==> config.mk <==
export PLATFORM = ihp-sg13g2
export DESIGN_NAME = bcd_score_counter
export DESIGN_NICKNAME = d
export VERILOG_FILES = /design/src/rtl/game_pkg.sv /design/src/rtl/bcd_digit_addsub.sv /design/src/rtl/bcd_score_counter.sv
export SDC_FILE = /design/constraint.sdc
export NUM_CORES = 1
export LEC_CHECK = 0
export BUFFER_PORTS_ARGS = -buffer_cell sg13g2_buf_1
export CORE_ASPECT_RATIO = 0.5
export CORE_MARGIN = 22
export CORE_UTILIZATION = 40
export DETAILED_ROUTE_END_ITERATION = 10
export PLACE_DENSITY = 0.55
export SYNTH_ARGS = -nofsm -noshare
export SYNTH_HDL_FRONTEND = slang
export SYNTH_HIERARCHICAL = 1
export SYNTH_SLANG_ARGS = --single-unit
==> constraint.sdc <==
create_clock -name clk -period 8 [get_ports clk]
set_input_delay 0.8 -clock clk [delete_from_list [all_inputs] [get_ports clk]]
set_output_delay 0.8 -clock clk [all_outputs]
set_load 0.1 [all_outputs]
==> src/rtl/game_pkg.sv <==
// Shared constants and types for the BCD score counter.
package game_pkg;

  localparam int DIGIT_W    = 4;
  localparam int NUM_DIGITS = 4;
  localparam int SCORE_W    = DIGIT_W * NUM_DIGITS;

  typedef enum logic [1:0] {
    ST_IDLE = 2'b00,
    ST_RUN  = 2'b01,
    ST_OVER = 2'b10
  } state_e;

endpackage

==> src/rtl/bcd_digit_addsub.sv <==
// One BCD digit of add/subtract with decimal carry/borrow; chained to form a multi-digit unit.
module bcd_digit_addsub
  import game_pkg::*;
(
  input  logic [DIGIT_W-1:0] a_i,
  input  logic [DIGIT_W-1:0] b_i,
  input  logic               cin_i,
  input  logic               sub_i,
  output logic [DIGIT_W-1:0] s_o,
  output logic               cout_o
);

  logic [DIGIT_W:0] raw;
  logic [DIGIT_W:0] adj;

  // Binary add/sub, then decimal correction: +6 past 9 on add, +10 (mod 16) on underflow for sub.
  always_comb begin
    raw    = '0;
    adj    = '0;
    s_o    = '0;
    cout_o = 1'b0;
    if (!sub_i) begin
      raw = {1'b0, a_i} + {1'b0, b_i} + {{DIGIT_W{1'b0}}, cin_i};
      adj = raw + (DIGIT_W+1)'(6);
      if (raw > (DIGIT_W+1)'(9)) begin
        s_o    = adj[DIGIT_W-1:0];
        cout_o = 1'b1;
      end else begin
        s_o    = raw[DIGIT_W-1:0];
      end
    end else begin
      raw = {1'b0, a_i} - {1'b0, b_i} - {{DIGIT_W{1'b0}}, cin_i};
      adj = raw + (DIGIT_W+1)'(10);
      if (raw[DIGIT_W]) begin
        s_o    = adj[DIGIT_W-1:0];
        cout_o = 1'b1;
      end else begin
        s_o    = raw[DIGIT_W-1:0];
      end
    end
  end

endmodule

==> src/rtl/bcd_score_counter.sv <==
// Game score counter: packed-BCD score with saturating add, floored penalty and session best.
module bcd_score_counter
  import game_pkg::*;
#(
  parameter logic [SCORE_W-1:0] MAX_BCD    = 16'h9999,
  parameter bit                 PENALTY_EN = 1'b1
) (
  input  logic               clk,
  input  logic               rst,
  input  logic               start,
  input  logic               hit,
  input  logic [DIGIT_W-1:0] pts,
  input  logic               miss,
  input  logic               over,
  output logic [SCORE_W-1:0] score,
  output logic [SCORE_W-1:0] best,
  output logic [1:0]         state,
  output logic               new_best
);

  state_e             state_q, state_d;
  logic [SCORE_W-1:0] score_q, score_d;
  logic [SCORE_W-1:0] best_q, best_d;
  logic               new_best_q, new_best_d;

  // Single shared arithmetic chain: hit adds pts, otherwise subtract 1 (the penalty).
  logic [NUM_DIGITS-1:0][DIGIT_W-1:0] opnd;
  logic [NUM_DIGITS-1:0][DIGIT_W-1:0] res;
  logic [NUM_DIGITS:0]                cy;
  logic                               sub;
  logic [SCORE_W-1:0]                 add_sat;
  logic [SCORE_W-1:0]                 sub_flr;

  assign sub   = ~hit;
  assign cy[0] = 1'b0;

  // Operand is a single low digit; upper digits only propagate carry/borrow.
  always_comb begin
    opnd    = '0;
    opnd[0] = hit ? pts : DIGIT_W'(1);
  end

  for (genvar g = 0; g < NUM_DIGITS; g++) begin : g_dig
    bcd_digit_addsub u_dig (
      .a_i   (score_q[g*DIGIT_W +: DIGIT_W]),
      .b_i   (opnd[g]),
      .cin_i (cy[g]),
      .sub_i (sub),
      .s_o   (res[g]),
      .cout_o(cy[g+1])
    );
  end

  // Clamp: carry out of the top digit or exceeding the ceiling saturates; borrow out floors at zero.
  always_comb begin
    add_sat = (cy[NUM_DIGITS] || (res > MAX_BCD)) ? MAX_BCD : res;
    sub_flr = cy[NUM_DIGITS] ? '0 : res;
  end

  // Next-state logic: over beats start beats hit beats miss in RUN.
  always_comb begin
    state_d    = state_q;
    score_d    = score_q;
    best_d     = best_q;
    new_best_d = new_best_q;
    case (state_q)
      ST_IDLE: begin
        score_d = '0;
        if (start && !over) begin
          state_d    = ST_RUN;
          new_best_d = 1'b0;
        end
      end
      ST_RUN: begin
        if (over) begin
          state_d = ST_OVER;
          if (score_q > best_q) begin
            best_d     = score_q;
            new_best_d = 1'b1;
          end else begin
            new_best_d = 1'b0;
          end
        end else if (start) begin
          score_d = '0;
        end else if (hit) begin
          if (pts <= DIGIT_W'(9)) score_d = add_sat;
        end else if (miss && PENALTY_EN) begin
          score_d = sub_flr;
        end
      end
      ST_OVER: begin
        if (start && !over) begin
          state_d    = ST_RUN;
          score_d    = '0;
          new_best_d = 1'b0;
        end
      end
      default: begin
        state_d    = ST_IDLE;
        score_d    = '0;
        new_best_d = 1'b0;
      end
    endcase
  end

  // State registers; reset clears the session best as well.
  always_ff @(posedge clk or posedge rst) begin
    if (rst) begin
      state_q    <= ST_IDLE;
      score_q    <= '0;
      best_q     <= '0;
      new_best_q <= 1'b0;
    end else begin
      state_q    <= state_d;
      score_q    <= score_d;
      best_q     <= best_d;
      new_best_q <= new_best_d;
    end
  end

  assign score    = score_q;
  assign best     = best_q;
  assign state    = state_q;
  assign new_best = new_best_q;

endmodule
-- After elaboration in Yosys (flattened, before gate mapping)
Cells that the tools add are included.
- register bits: 35
- input bits: 10
- output and inout bits: 35
- logic and storage cells: 84
- add/subtract/negate cells: 16
- $lt $le $gt $ge: 7
- equality and inequality tests: 8
- multiplexer cells: 41
- reductions and logical operators: 8
- operators with widths (kind ; count):
    $mux W16 ; 8
    $mux W4 ; 13
    $pmux W16 S2 ; 1
    $gt A5 B4 Y1 const B ; 4
    $add A4 B3 Y4 const B ; 4
    $add A4 B4 Y4 const B ; 4
    $gt A16 B16 Y1 ; 1
    $gt A16 B16 Y1 const B ; 1
    $add A4 B1 Y5 ; 3
    $mux W1 ; 15
    $sub A4 B1 Y5 ; 3
    $ne A4 B4 Y1 const B ; 2
    $ne A2 B2 Y1 const B ; 3
    $add A4 B4 Y5 ; 1
    $sub A4 B4 Y5 ; 1
    $le A4 B4 Y1 const B ; 1
    $mux W2 ; 2
    $pmux W2 S2 ; 1
    $reduce_and A4 Y1 ; 1
    $reduce_and A3 Y1 ; 1
    $eq A2 B1 Y1 const B ; 1
    $eq A2 B2 Y1 const B ; 1
    $logic_not A2 Y1 ; 1
    $ne A2 B1 Y1 const B ; 1
    other kinds (6) ; 6

-- Depth between registers and ports, before layout
Gate-level depths: netlist (run 1).
- word-level depth: 25
- mapped depth: 36
- gate-level depth less buffers: 34

-- Cells and area by module
The synthesis (run 1) kept the hierarchy.
- modules (own cells, without submodules) (module ; times used ; cells each ; area an instance (um^2) ; sequential area each (um^2)):
    bcd_digit_addsub ; 4 ; 148 ; 1454.9 ; 0.0
    bcd_score_counter ; 1 ; 199 ; 3452.1 ; 1714.6

-- Least setup slack after synthesis (run 1)
No wires, ideal clock.
- path kind: input -> register
- from: input port hit
- to: register score_q[4], in the netlist score[4]
- library setup time: 0.123 ns
- data arrival time: 4.959 ns
- data required time: 7.877 ns
- slack: 2.918 ns
- stages on the path: 36
- buffers on the path: 3
- cells stage by stage: buf_1 -> and2_1 -> buf_2 -> nor2_1 -> o21ai_1 -> o21ai_1 -> o21ai_1 -> nand2_1 -> o21ai_1 -> nor2b_2 -> a21oi_2 -> o21ai_1 -> o21ai_1 -> o21ai_1 -> nand2_1 -> o21ai_1 -> nor2b_2 -> a21oi_2 -> o21ai_1 -> o21ai_1 -> o21ai_1 -> nand2_1 -> o21ai_1 -> nor2b_2 -> a21oi_2 -> o21ai_1 -> o21ai_1 -> o21ai_1 -> xor2_1 -> mux2_1 -> nor2_1 -> o21ai_1 -> a22oi_1 -> or3_1 -> buf_1 -> nand2_1
- RTL lines (what ; RTL line ; source):
    start: declaration ; bcd_score_counter.sv:11 ; input logic hit,
    end signal: assignment ; bcd_score_counter.sv:115 ; score_q <= score_d;
    end: declaration ; bcd_score_counter.sv:22 ; logic [SCORE_W-1:0] score_q, score_d;

==> out/metrics.csv, run 1 <==
stage,metric,value,unit
final_layout,diodes,0,
setup_path,r2r_setup_slack,2.86,ns
timing,setup_viol,0,
clock_network,cts_buffer_depth,2,
setup_path,r2r_cells,34,
clock_network,cts_tree,done,
clock_network,cts_sinks,35,
floorplan,row_count,28,
yosys,synth-seq-cells,35,
timing,drv_fanout,0,
detailed_routing,routed_wl,21.3,mm
setup_path,path_class,input pin to flop,
yosys,synth_top_area_share,18.5,%
clock_network,numCtsBuffers,9,
yosys,synth_area_leaders,"dfrbpq_1 (18%), o21ai_1 (8.4%), a21oi_1 (6.0%), nor2_1 (5.8%), a221oi_1 (5.5%)",
clock_network,clkLatencyLatePin,0.17,ns
timing,min_period_over_period,71.2,%
yosys,yosys.cell_types.count,39,
floorplan,start_util,40.7,%
yosys,syn_area,9270,µm²
global_routing,overflow,0,
timing,worstMarginPinSlew,0.440,ns
clock_network,cts_htree_levels,3,
final_layout,utilization,45.4,%
timing,relSlewSlack,82.5,%
clock_network,path_clk_slew,0.03,ns
placed_design,port_buffers,44,
yosys,synth_common_cells,"o21ai_1 (86), nor2_1 (74), a21oi_1 (61)",
setup_path,crit_path_end_kind,flop,
placed_design,dp_hpwl,17.1,mm
setup_path,worstPathRequired,8.05,ns
yosys,syn_avg_cell_area,11.7,µm²
yosys,synth_ff_type,dfrbpq_1,
floorplan,die_area,39300,µm²
worst_hold_path,hp-class,flop to flop,
detailed_routing,dr.pass1.iters,5,
clock_network,cts_resized,0,
timing,timing.final.hold_violations,0,
clock_network,postCtsSetupRepairBufs,0,
detailed_routing,vias,5807,
setup_path,start_kind,input pin,
detailed_routing,wire_per_inst,22.9,µm
yosys,synth_most_common_cell,o21ai_1,
setup_path,cpMostUsedCell,o21ai_1,
final_layout,nets,938,
pwr,power_density,64.9,nW/µm²
timing,hold-worst-slack,0.301,ns
global_routing,grt_antenna_before_repair,0,
yosys,ys_seq_area_share,18.5,%
setup_path,critPathMaxFanout,8,
timing,setup_tns,0,ns
global_routing,grt_pass1_wl,34.5,mm
worst_hold_path,hold-path-cell-count,2,
pwr,irDropWorstVdd,1350,µV
worst_hold_path,min_from,new_best$_DFFE_PP0P_,
timing,rsz0062_at_grt,no,
final_layout,final_area,10300,µm²
floorplan,die_width,259,µm
global_routing,grt_pass1_vias,5746,
setup_path,max_stage_delay,0.27,ns
detailed_routing,routed_via_density,6.24,
floorplan,core,22800,µm²
timing,skew,0.00223,ns
setup_path,slowest_stage,a21oi_1,
detailed_routing,first_iter_violations,254,
yosys,yosysTopAreaCell,dfrbpq_1,
yosys,yosysWarnings,7,
global_routing,grt_use_total,7.02,%
detailed_routing,ant_nets,0,
global_routing,grt_max_degree,20,
setup_path,r2r_end,score[9]$_DFFE_PP0P_,
pwr,leakage,0.804,µW
timing,slew_violations,0,
final_layout,area_growth,11.5,%
yosys,synthCells,791,
timing,max_freq,175,MHz
placed_design,place_area,10100,µm²
floorplan,die_y,152,µm
setup_path,critPathArrivalTime,5.75,ns
worst_hold_path,whs_endpoint,new_best$_DFFE_PP0P_,
floorplan,io_pins,45,
final_layout,drive_gt1_share,5.69,%
run_status,status,completed,
clock_network,ctsHoldBuffers,0,
clock_network,cts_root_buf,buf_8,
job,cap_violations,0,
pwr,total_power,670,µW
floorplan,nWellTaps,0,
detailed_routing,drcViolationCount,0,
placed_design,gp_congestion,0.472,
setup_path,reg2reg_from,score[1]$_DFFE_PP0P_,
timing,period_minus_slack,5.70,ns
placed cells by master, fill, tap and decap left out, types with 10 or more instances in the layout:
cell      Yosys  final
nand3_1      26     26
nand2b_1     43     43
nor3_1       13     13
tielo         1     68
a221oi_1     35     35
mux2_1       24     24
nor2_1       74     74
or2_1        25     25
and2_1       33     33
buf_1        28     97
o21ai_1      86     86
nor2b_1      28     28
dfrbpq_1     35     35
a21o_1       10     10
nand2_1      59     59
xnor2_1      27     27
a22oi_1      46     46
inv_1        38     43
a21oi_1      61     61
state kept, by name, summed over array words and instances (netlist names):
register and flops:
best 16, new_best 1, score 16, state 2
through the flow:
| step | instances | worst slack [ns] |
|---|---|---|
| 2_1_floorplan | 858 | 2.92 |
| 3_3_place_gp | 917 | 2.37 |
| 3_5_place_dp | 917 | 2.17 |
| 4_1_cts | 931 | 2.33 |
| 5_1_grt | 931 | 1.77 |
| 6_report | 931 | 2.30 |
how the worst max path moves through the flow:
stage          slack (ns)  depth (start not counted)  from              endpoint
6_report             2.30                         36   hit  score[9]$_DFFE_PP0P_
5_1_grt              1.77                         36   hit  score[1]$_DFFE_PP0P_
4_1_cts              2.33                         36   hit  score[2]$_DFFE_PP0P_
3_5_place_dp         2.17                         36   hit  score[2]$_DFFE_PP0P_
3_3_place_gp         2.37                         36   hit  score[5]$_DFFE_PP0P_
2_1_floorplan        2.92                         36   hit  score[4]$_DFFE_PP0P_
final cells by class:
cell class                      instances  area, µm²
Fill cell                            1479      12400
Multi-Input combinational cell        679       6980
Sequential cell                        35       1710
Timing Repair Buffer                   97        704
Tie cell                               68        494
Clock buffer                            9        212
Inverter                               38        207
Clock inverter                          5       27.2
routing by layer:
layer | routed length (µm) | track usage (%)
Metal2 | 11000 | 17.1
Metal4 | 559 | 0
Metal3 | 9740 | 11.6
Metal5 | 0 | 0
power breakdown:
part,internal [µW],switching (µW)
combinational,88.7,175
sequential,259,12.0
clock,84.3,50.6
total,432,238
critical path, delay by kind of cell:
kind | cells | cell delay (ns)
xor gates and xnor gates | 1 | 0.10
buffers and inverters | 3 | 0.33
muxes | 1 | 0.15
and+or+nand+nor | 10 | 1.38
AOI/OAI and AO/OA | 21 | 2.99
kinds of logic after synthesis:
group | after synthesis | share of synthesized area (%)
multiplexers | 24 | 4.70
AND/OR/NAND/NOR | 369 | 36.4
flip-flops | 35 | 18.5
buffers and inverters | 76 | 6.18
XOR/XNOR | 36 | 5.64
other | 1 | 0.0783
AO/OA/AOI/OAI | 250 | 28.5
No activity file was read; power rests on OpenSTA's default activity.
==> inputs of run 2 (changes only) <==
--- a/config.mk
+++ b/config.mk
@@ -10,7 +10,7 @@
 export CORE_MARGIN = 22
 export CORE_UTILIZATION = 40
 export DETAILED_ROUTE_END_ITERATION = 10
-export PLACE_DENSITY = 0.55
+export PLACE_DENSITY = 0.57
 export SYNTH_ARGS = -nofsm -noshare
 export SYNTH_HDL_FRONTEND = slang
 export SYNTH_HIERARCHICAL = 1
==> constraint.sdc (replaced) <==
create_clock -name clk -period 5.2 [get_ports clk]
set_input_delay 0.52 -clock clk [delete_from_list [all_inputs] [get_ports clk]]
set_output_delay 0.52 -clock clk [all_outputs]
set_load 0.1 [all_outputs]
==> out/metrics.csv, run 2 (synthesis results as in run 1) <==
stage,metric,value,unit,change
clock_network,cts_sinks,35,,unchanged
clock_network,numCtsBuffers,9,,unchanged
setup_path,critPathArrivalTime,4.90,ns,was 5.75 ns
setup_path,slowest_stage,or3_2,,was a21oi_1
clock_network,cts_tree,done,,unchanged
final_layout,diodes,0,,unchanged
final_layout,final_cell_mix,"buf_1 (115), o21ai_1 (86), nor2_1 (74)",,"was buf_1 (97), o21ai_1 (86), nor2_1 (74)"
worst_hold_path,min_from,new_best$_DFFE_PP0P_,,unchanged
floorplan,die_y,152,µm,unchanged
global_routing,overflow,0,,unchanged
detailed_routing,vias,5783,,was 5807
setup_path,worstPathRequired,5.25,ns,was 8.05 ns
final_layout,multiInputGateArea,6990,µm²,was 6980 µm²
global_routing,grt_pass1_vias,5870,,was 5746
final_layout,nets,961,,was 938
final_layout,seqCellArea,1710,µm²,unchanged
pwr,irDropWorstVdd,4410,µV,was 1350 µV
timing,max_freq,206,MHz,
timing,setup_viol,0,,unchanged
final_layout,nFillCells,1491,,was 1479
global_routing,grt_max_degree,20,,unchanged
placed_design,placed_cells,922,,was 917
global_routing,grt_use_total,7.28,%,was 7.02%
detailed_routing,wire_per_inst,23.0,µm,was 22.9 µm
detailed_routing,drcViolationCount,0,,unchanged
setup_path,start_kind,input pin,,unchanged
global_routing,grt_pass1_wl,35.8,mm,was 34.5 mm
detailed_routing,first_iter_violations,323,,was 254
final_layout,utilization,46.2,%,was 45.4%
floorplan,io_pins,45,,unchanged
timing,slew_violations,0,,unchanged
pwr,leakage,0.793,µW,was 0.804 µW
timing,hold-worst-slack,0.300,ns,was 0.301 ns
setup_path,crit_buf_inv,4,,was 3
setup_path,crit_path_end_kind,flop,,unchanged
setup_path,critPathMaxFanout,7,,was 8
placed_design,dp_hpwl,17.4,mm,was 17.1 mm
floorplan,core,22800,µm²,unchanged
final_layout,fin_cells,954,,was 931
timing,drv_fanout,0,,unchanged
run_status,status,completed,,unchanged
pwr,power_density,98.8,nW/µm²,was 64.9 nW/µm²
placed_design,port_buffers,44,,unchanged
placed_design,place_area,10100,µm²,about the same
floorplan,die_area,39300,µm²,unchanged
job,cap_violations,0,,unchanged
clock_network,cts_root_buf,buf_8,,unchanged
clock_network,cts_buffer_depth,2,,unchanged
final_layout,drive_gt1_share,6.39,%,was 5.69%
clock_network,ctsHoldBuffers,0,,unchanged
floorplan,die_width,259,µm,unchanged
global_routing,grt_antenna_before_repair,0,,unchanged
setup_path,reg2reg_from,score[0]$_DFFE_PP0P_,,was score[1]$_DFFE_PP0P_
clock_network,cts_htree_levels,3,,unchanged
floorplan,nWellTaps,0,,unchanged
clock_network,clkLatencyLatePin,0.17,ns,about the same
worst_hold_path,hold-path-cell-count,2,,unchanged
worst_hold_path,hp-class,flop to flop,,unchanged
setup_path,crit_start,hit,,unchanged
timing,period_minus_slack,4.86,ns,
setup_path,max_stage_delay,0.25,ns,was 0.27 ns
clock_network,path_clk_slew,0.03,ns,about the same
detailed_routing,routed_via_density,6.06,,was 6.24
final_layout,final_common_cell,buf_1,,unchanged
setup_path,path_depth,35,,was 36
timing,min_period_over_period,93.4,%,
detailed_routing,ant_nets,0,,unchanged
setup_path,cpMostUsedCell,o21ai_1,,unchanged
timing,timing.final.hold_violations,0,,unchanged
timing,worstMarginPinSlew,0.456,ns,was 0.440 ns
setup_path,r2r_cells,34,,unchanged
placed_design,gp_congestion,0.467,,was 0.472
setup_path,path_delay_family,compound AO/OA/AOI/OAI gates,,unchanged
floorplan,start_util,40.7,%,unchanged
final_layout,final_area,10500,µm²,was 10300 µm²
setup_path,path_class,input pin to flop,,unchanged
timing,rsz0062_at_grt,no,,unchanged
final_layout,area_growth,13.5,%,was 11.5%
timing,relSlewSlack,81.8,%,was 82.5%
detailed_routing,dr.pass1.iters,4,,was 5
detailed_routing,routed_wl,22.0,mm,was 21.3 mm
floorplan,row_count,28,,unchanged
timing,skew,0.00328,ns,was 0.00223 ns
==> run 2: power by group <==
group          total (µW)  switching, µW  internal [µW]
registers             416           18.3            398
clock network         206           75.5            130
logic                 418            276            142
total                1040            370            669
==> run 2: metrics by stage <==
stage / setup WS, ns / setup TNS (ns) / power, µW
5_1_grt: 0.0123 / 0 / 1090
2_1_floorplan: 0.398 / 0 / 747
3_5_place_dp: -0.0371 / -0.173 / 820
6_report: 0.343 / 0 / 1040
3_3_place_gp: 0.108 / 0 / 819
4_1_cts: 0.126 / 0 / 1030
==> run 2: worst paths after layout <==
check                           slack, ns                   end
worst max-delay path                 0.34  score[3]$_DFFE_PP0P_
worst min-delay path                 0.30  new_best$_DFFE_PP0P_
worst max register to register       0.65  score[3]$_DFFE_PP0P_
worst min register to register       0.30  new_best$_DFFE_PP0P_
max in group asynchronous            3.90  score[3]$_DFFE_PP0P_
min in group asynchronous            0.73  score[6]$_DFFE_PP0P_
==> run 2: per-layer routing <==
| metal | vias up | GRT usage [%] | routed length [µm] |
|---|---|---|---|
| Metal5 | - | 0 | 0 |
| Metal4 | 0 | 0 | 498 |
| Metal3 | 94 | 11.5 | 9740 |
| Metal2 | 2598 | 18.4 | 11700 |
| Metal1 | 3091 | - | - |
==> run 2: what timing repair did <==
action,4_1_cts,5_1_grt
setup buffers,0,18
resized for setup,0,4
endpoints found under the setup margin,0,16
==> run 2: layout make-up <==
class | count | share of cell area, %
Multi-Input combinational cell | 679 | 66.4
Inverter | 38 | 1.97
Timing Repair Buffer | 120 | 8.36
Sequential cell | 35 | 16.3
Tie cell | 68 | 4.69
Clock buffer | 9 | 2.02
Clock inverter | 5 | 0.259
==> run 2: worst reg2reg max path, delay by kind of cell (launching register included) <==
family,cells,stage delay [ns]
compound gates,20,2.33
buf+inv,4,0.56
simple gates,10,1.27
flops,1,0.26
==> inputs of run 3 (changes only) <==
--- a/config.mk
+++ b/config.mk
@@ -7,10 +7,11 @@
 export LEC_CHECK = 0
 export BUFFER_PORTS_ARGS = -buffer_cell sg13g2_buf_1
 export CORE_ASPECT_RATIO = 0.5
-export CORE_MARGIN = 22
+export CORE_MARGIN = 20
 export CORE_UTILIZATION = 40
 export DETAILED_ROUTE_END_ITERATION = 10
 export PLACE_DENSITY = 0.57
+export REMOVE_ABC_BUFFERS = 1
 export SYNTH_ARGS = -nofsm -noshare
 export SYNTH_HDL_FRONTEND = slang
 export SYNTH_HIERARCHICAL = 1
==> out/metrics.csv, run 3 (synthesis results as in run 1) <==
stage,metric,value,unit,change
pwr,pwr-share-clk,19.8,%,about the same
timing,setup_viol,0,,unchanged
floorplan,core,21900,µm²,was 22800 µm²
detailed_routing,routed_via_density,6.11,,was 6.06
timing,skew,0.00192,ns,was 0.00328 ns
final_layout,drive_gt1_share,5.99,%,was 6.39%
final_layout,nets,958,,was 961
detailed_routing,wl_metal4,498,µm,unchanged
setup_path,crit_path_end_kind,flop,,unchanged
detailed_routing,wl_metal2,11.1,mm,was 11.7 mm
floorplan,io_pins,45,,unchanged
timing,worstMarginPinSlew,0.442,ns,was 0.456 ns
clock_network,cts_htree_levels,3,,unchanged
clock_network,cts_root_buf,buf_8,,unchanged
global_routing,grt_antenna_before_repair,0,,unchanged
setup_path,critPathArrivalTime,4.82,ns,was 4.90 ns
clock_network,cts_tree,done,,unchanged
pwr,power_density,98.8,nW/µm²,about the same
clock_network,cts_sinks,35,,unchanged
setup_path,worstPathRequired,5.25,ns,about the same
setup_path,cpMostUsedCell,o21ai_1,,unchanged
global_routing,grt_pass1_vias,5627,,was 5870
final_layout,diodes,0,,unchanged
pwr,power_frac_seq,40.1,%,was 40.0%
timing,worst_slack,0.434,ns,was 0.343 ns
pwr,leakage,0.734,µW,was 0.793 µW
floorplan,start_util,42.3,%,was 40.7%
timing,drv_fanout,0,,unchanged
final_layout,area_growth,13.1,%,was 13.5%
setup_path,start_kind,input pin,,unchanged
setup_path,path_class,input pin to flop,,unchanged
clock_network,path_clk_slew,0.03,ns,about the same
final_layout,utilization,47.8,%,was 46.2%
timing,slew_violations,0,,unchanged
global_routing,grt_pass1_wl,33.4,mm,was 35.8 mm
setup_path,slowest_stage,or3_2,,unchanged
timing,min_period_over_period,91.7,%,was 93.4%
pwr,combPwrFrac,40.1,%,was 40.2%
detailed_routing,wire_per_inst,22.2,µm,was 23.0 µm
placed_design,place_ws,-0.00752,ns,was -0.0371 ns
timing,hold-worst-slack,0.315,ns,was 0.300 ns
job,cap_violations,0,,unchanged
pwr,p_int,669,µW,about the same
detailed_routing,highest_layer,Metal4,,unchanged
detailed_routing,routed_wl,21.1,mm,was 22.0 mm
placed_design,dp_hpwl,16.7,mm,was 17.4 mm
timing,timing.final.hold_violations,0,,unchanged
detailed_routing,ant_nets,0,,unchanged
setup_path,critPathMaxFanout,7,,unchanged
timing,max_freq,210,MHz,was 206 MHz
clock_network,cts_buffer_depth,2,,unchanged
setup_path,max_stage_delay,0.25,ns,about the same
floorplan,nWellTaps,0,,unchanged
global_routing,overflow,0,,unchanged
floorplan,die_area,37700,µm²,was 39300 µm²
timing,relSlewSlack,82.4,%,was 81.8%
timing,period_minus_slack,4.77,ns,was 4.86 ns
final_layout,nFillCells,1445,,was 1491
run_status,status,completed,,unchanged
clock_network,numCtsBuffers,9,,unchanged
worst_hold_path,hp-class,flop to flop,,unchanged
final_layout,final_common_cell,buf_1,,unchanged
placed_design,port_buffers,44,,unchanged
placed_design,gp_congestion,0.459,,was 0.467
final_layout,final_cell_mix,"buf_1 (116), o21ai_1 (86), nor2_1 (74)",,"was buf_1 (115), o21ai_1 (86), nor2_1 (74)"
pwr,p_sw_share,35.4,%,was 35.6%
floorplan,row_count,27,,was 28
floorplan,die_width,255,µm,was 259 µm
floorplan,die_y,148,µm,was 152 µm
global_routing,grt_use_total,7.18,%,was 7.28%
detailed_routing,vias,5811,,was 5783
detailed_routing,dr.pass1.iters,4,,unchanged
pwr,irDropWorstVdd,2280,µV,was 4410 µV
detailed_routing,wl_metal3,9.44,mm,was 9.74 mm
clock_network,clkLatencyLatePin,0.17,ns,about the same
detailed_routing,first_iter_violations,325,,was 323
detailed_routing,drcViolationCount,0,,unchanged
pwr,switchingPower,367,µW,was 370 µW
global_routing,grt_max_degree,20,,unchanged
-- run 3: changes by cell type in the layout (fill, tap and decap cells not counted), sizes merged --
| cell | delta |
|---|---|
| buf | -3 |
-- run 3: per-stage QoR --
step / std cells / total power (µW) / TNS [ns] / area (µm²)
global route: 951 / 1090 / -0.00112 / 10500
detailed placement: 919 / 818 / -0.00752 / 10100
CTS: 933 / 1030 / 0 / 10400
floorplan: 820 / 739 / 0 / 9390
global placement: 919 / 817 / 0 / 10100
finish: 951 / 1040 / 0 / 10500
-- run 3: power by group through the flow --
| stage | Sequential (µW) | Combinational, µW | Clock [µW] |
|---|---|---|---|
| after floorplan | 501 | 238 | 0 |
| after global placement | 419 | 398 | 0 |
| after detailed placement | 419 | 399 | 0 |
| after CTS | 417 | 400 | 209 |
| after global routing | 420 | 449 | 220 |
| final | 416 | 416 | 205 |
-- run 3: worst paths after layout --
check	start	endpoint	slack, ns	depth (start not counted)
worst max-delay path	hit	score[8]$_DFFE_PP0P_	0.43	36
worst min-delay path	new_best$_DFFE_PP0P_	new_best$_DFFE_PP0P_	0.31	2
worst max register to register	score[1]$_DFFE_PP0P_	score[8]$_DFFE_PP0P_	0.63	34
worst min register to register	new_best$_DFFE_PP0P_	new_best$_DFFE_PP0P_	0.31	2
max in group asynchronous	rst	best[2]$_DFFE_PP0P_	3.72	5
min in group asynchronous	rst	best[12]$_DFFE_PP0P_	0.72	2
-- run 3: per-layer routing --
metal / vias up / track usage [%]
Metal2: 2620 / 18.1
Metal3: 104 / 11.4
Metal5: - / 0
Metal4: 0 / 0
Metal1: 3087 / -
-- run 3: layout make-up --
type	count	area, µm²	share of cell area, %
clock inverters	5	27.2	0.259
tie cells	68	494	4.70
flip-flops and latches	35	1710	16.3
inverters	38	207	1.97
clock buffers	9	212	2.02
multi-input cells	679	6990	66.6
repair buffers	117	851	8.11
-- run 3: worst max-delay path: cells and delay by family --
family / cells / cell delay [ns]
buffers and inverters: 3 / 0.33
AOI/OAI and AO/OA: 21 / 2.46
and+or+nand+nor: 12 / 1.49
-- run 3: what timing repair did --
action                     in CTS  in global routing
gates resized for setup         0                  3
hold buffers                    0                  0
setup endpoints to repair       0                 16
setup buffers                   0                 18
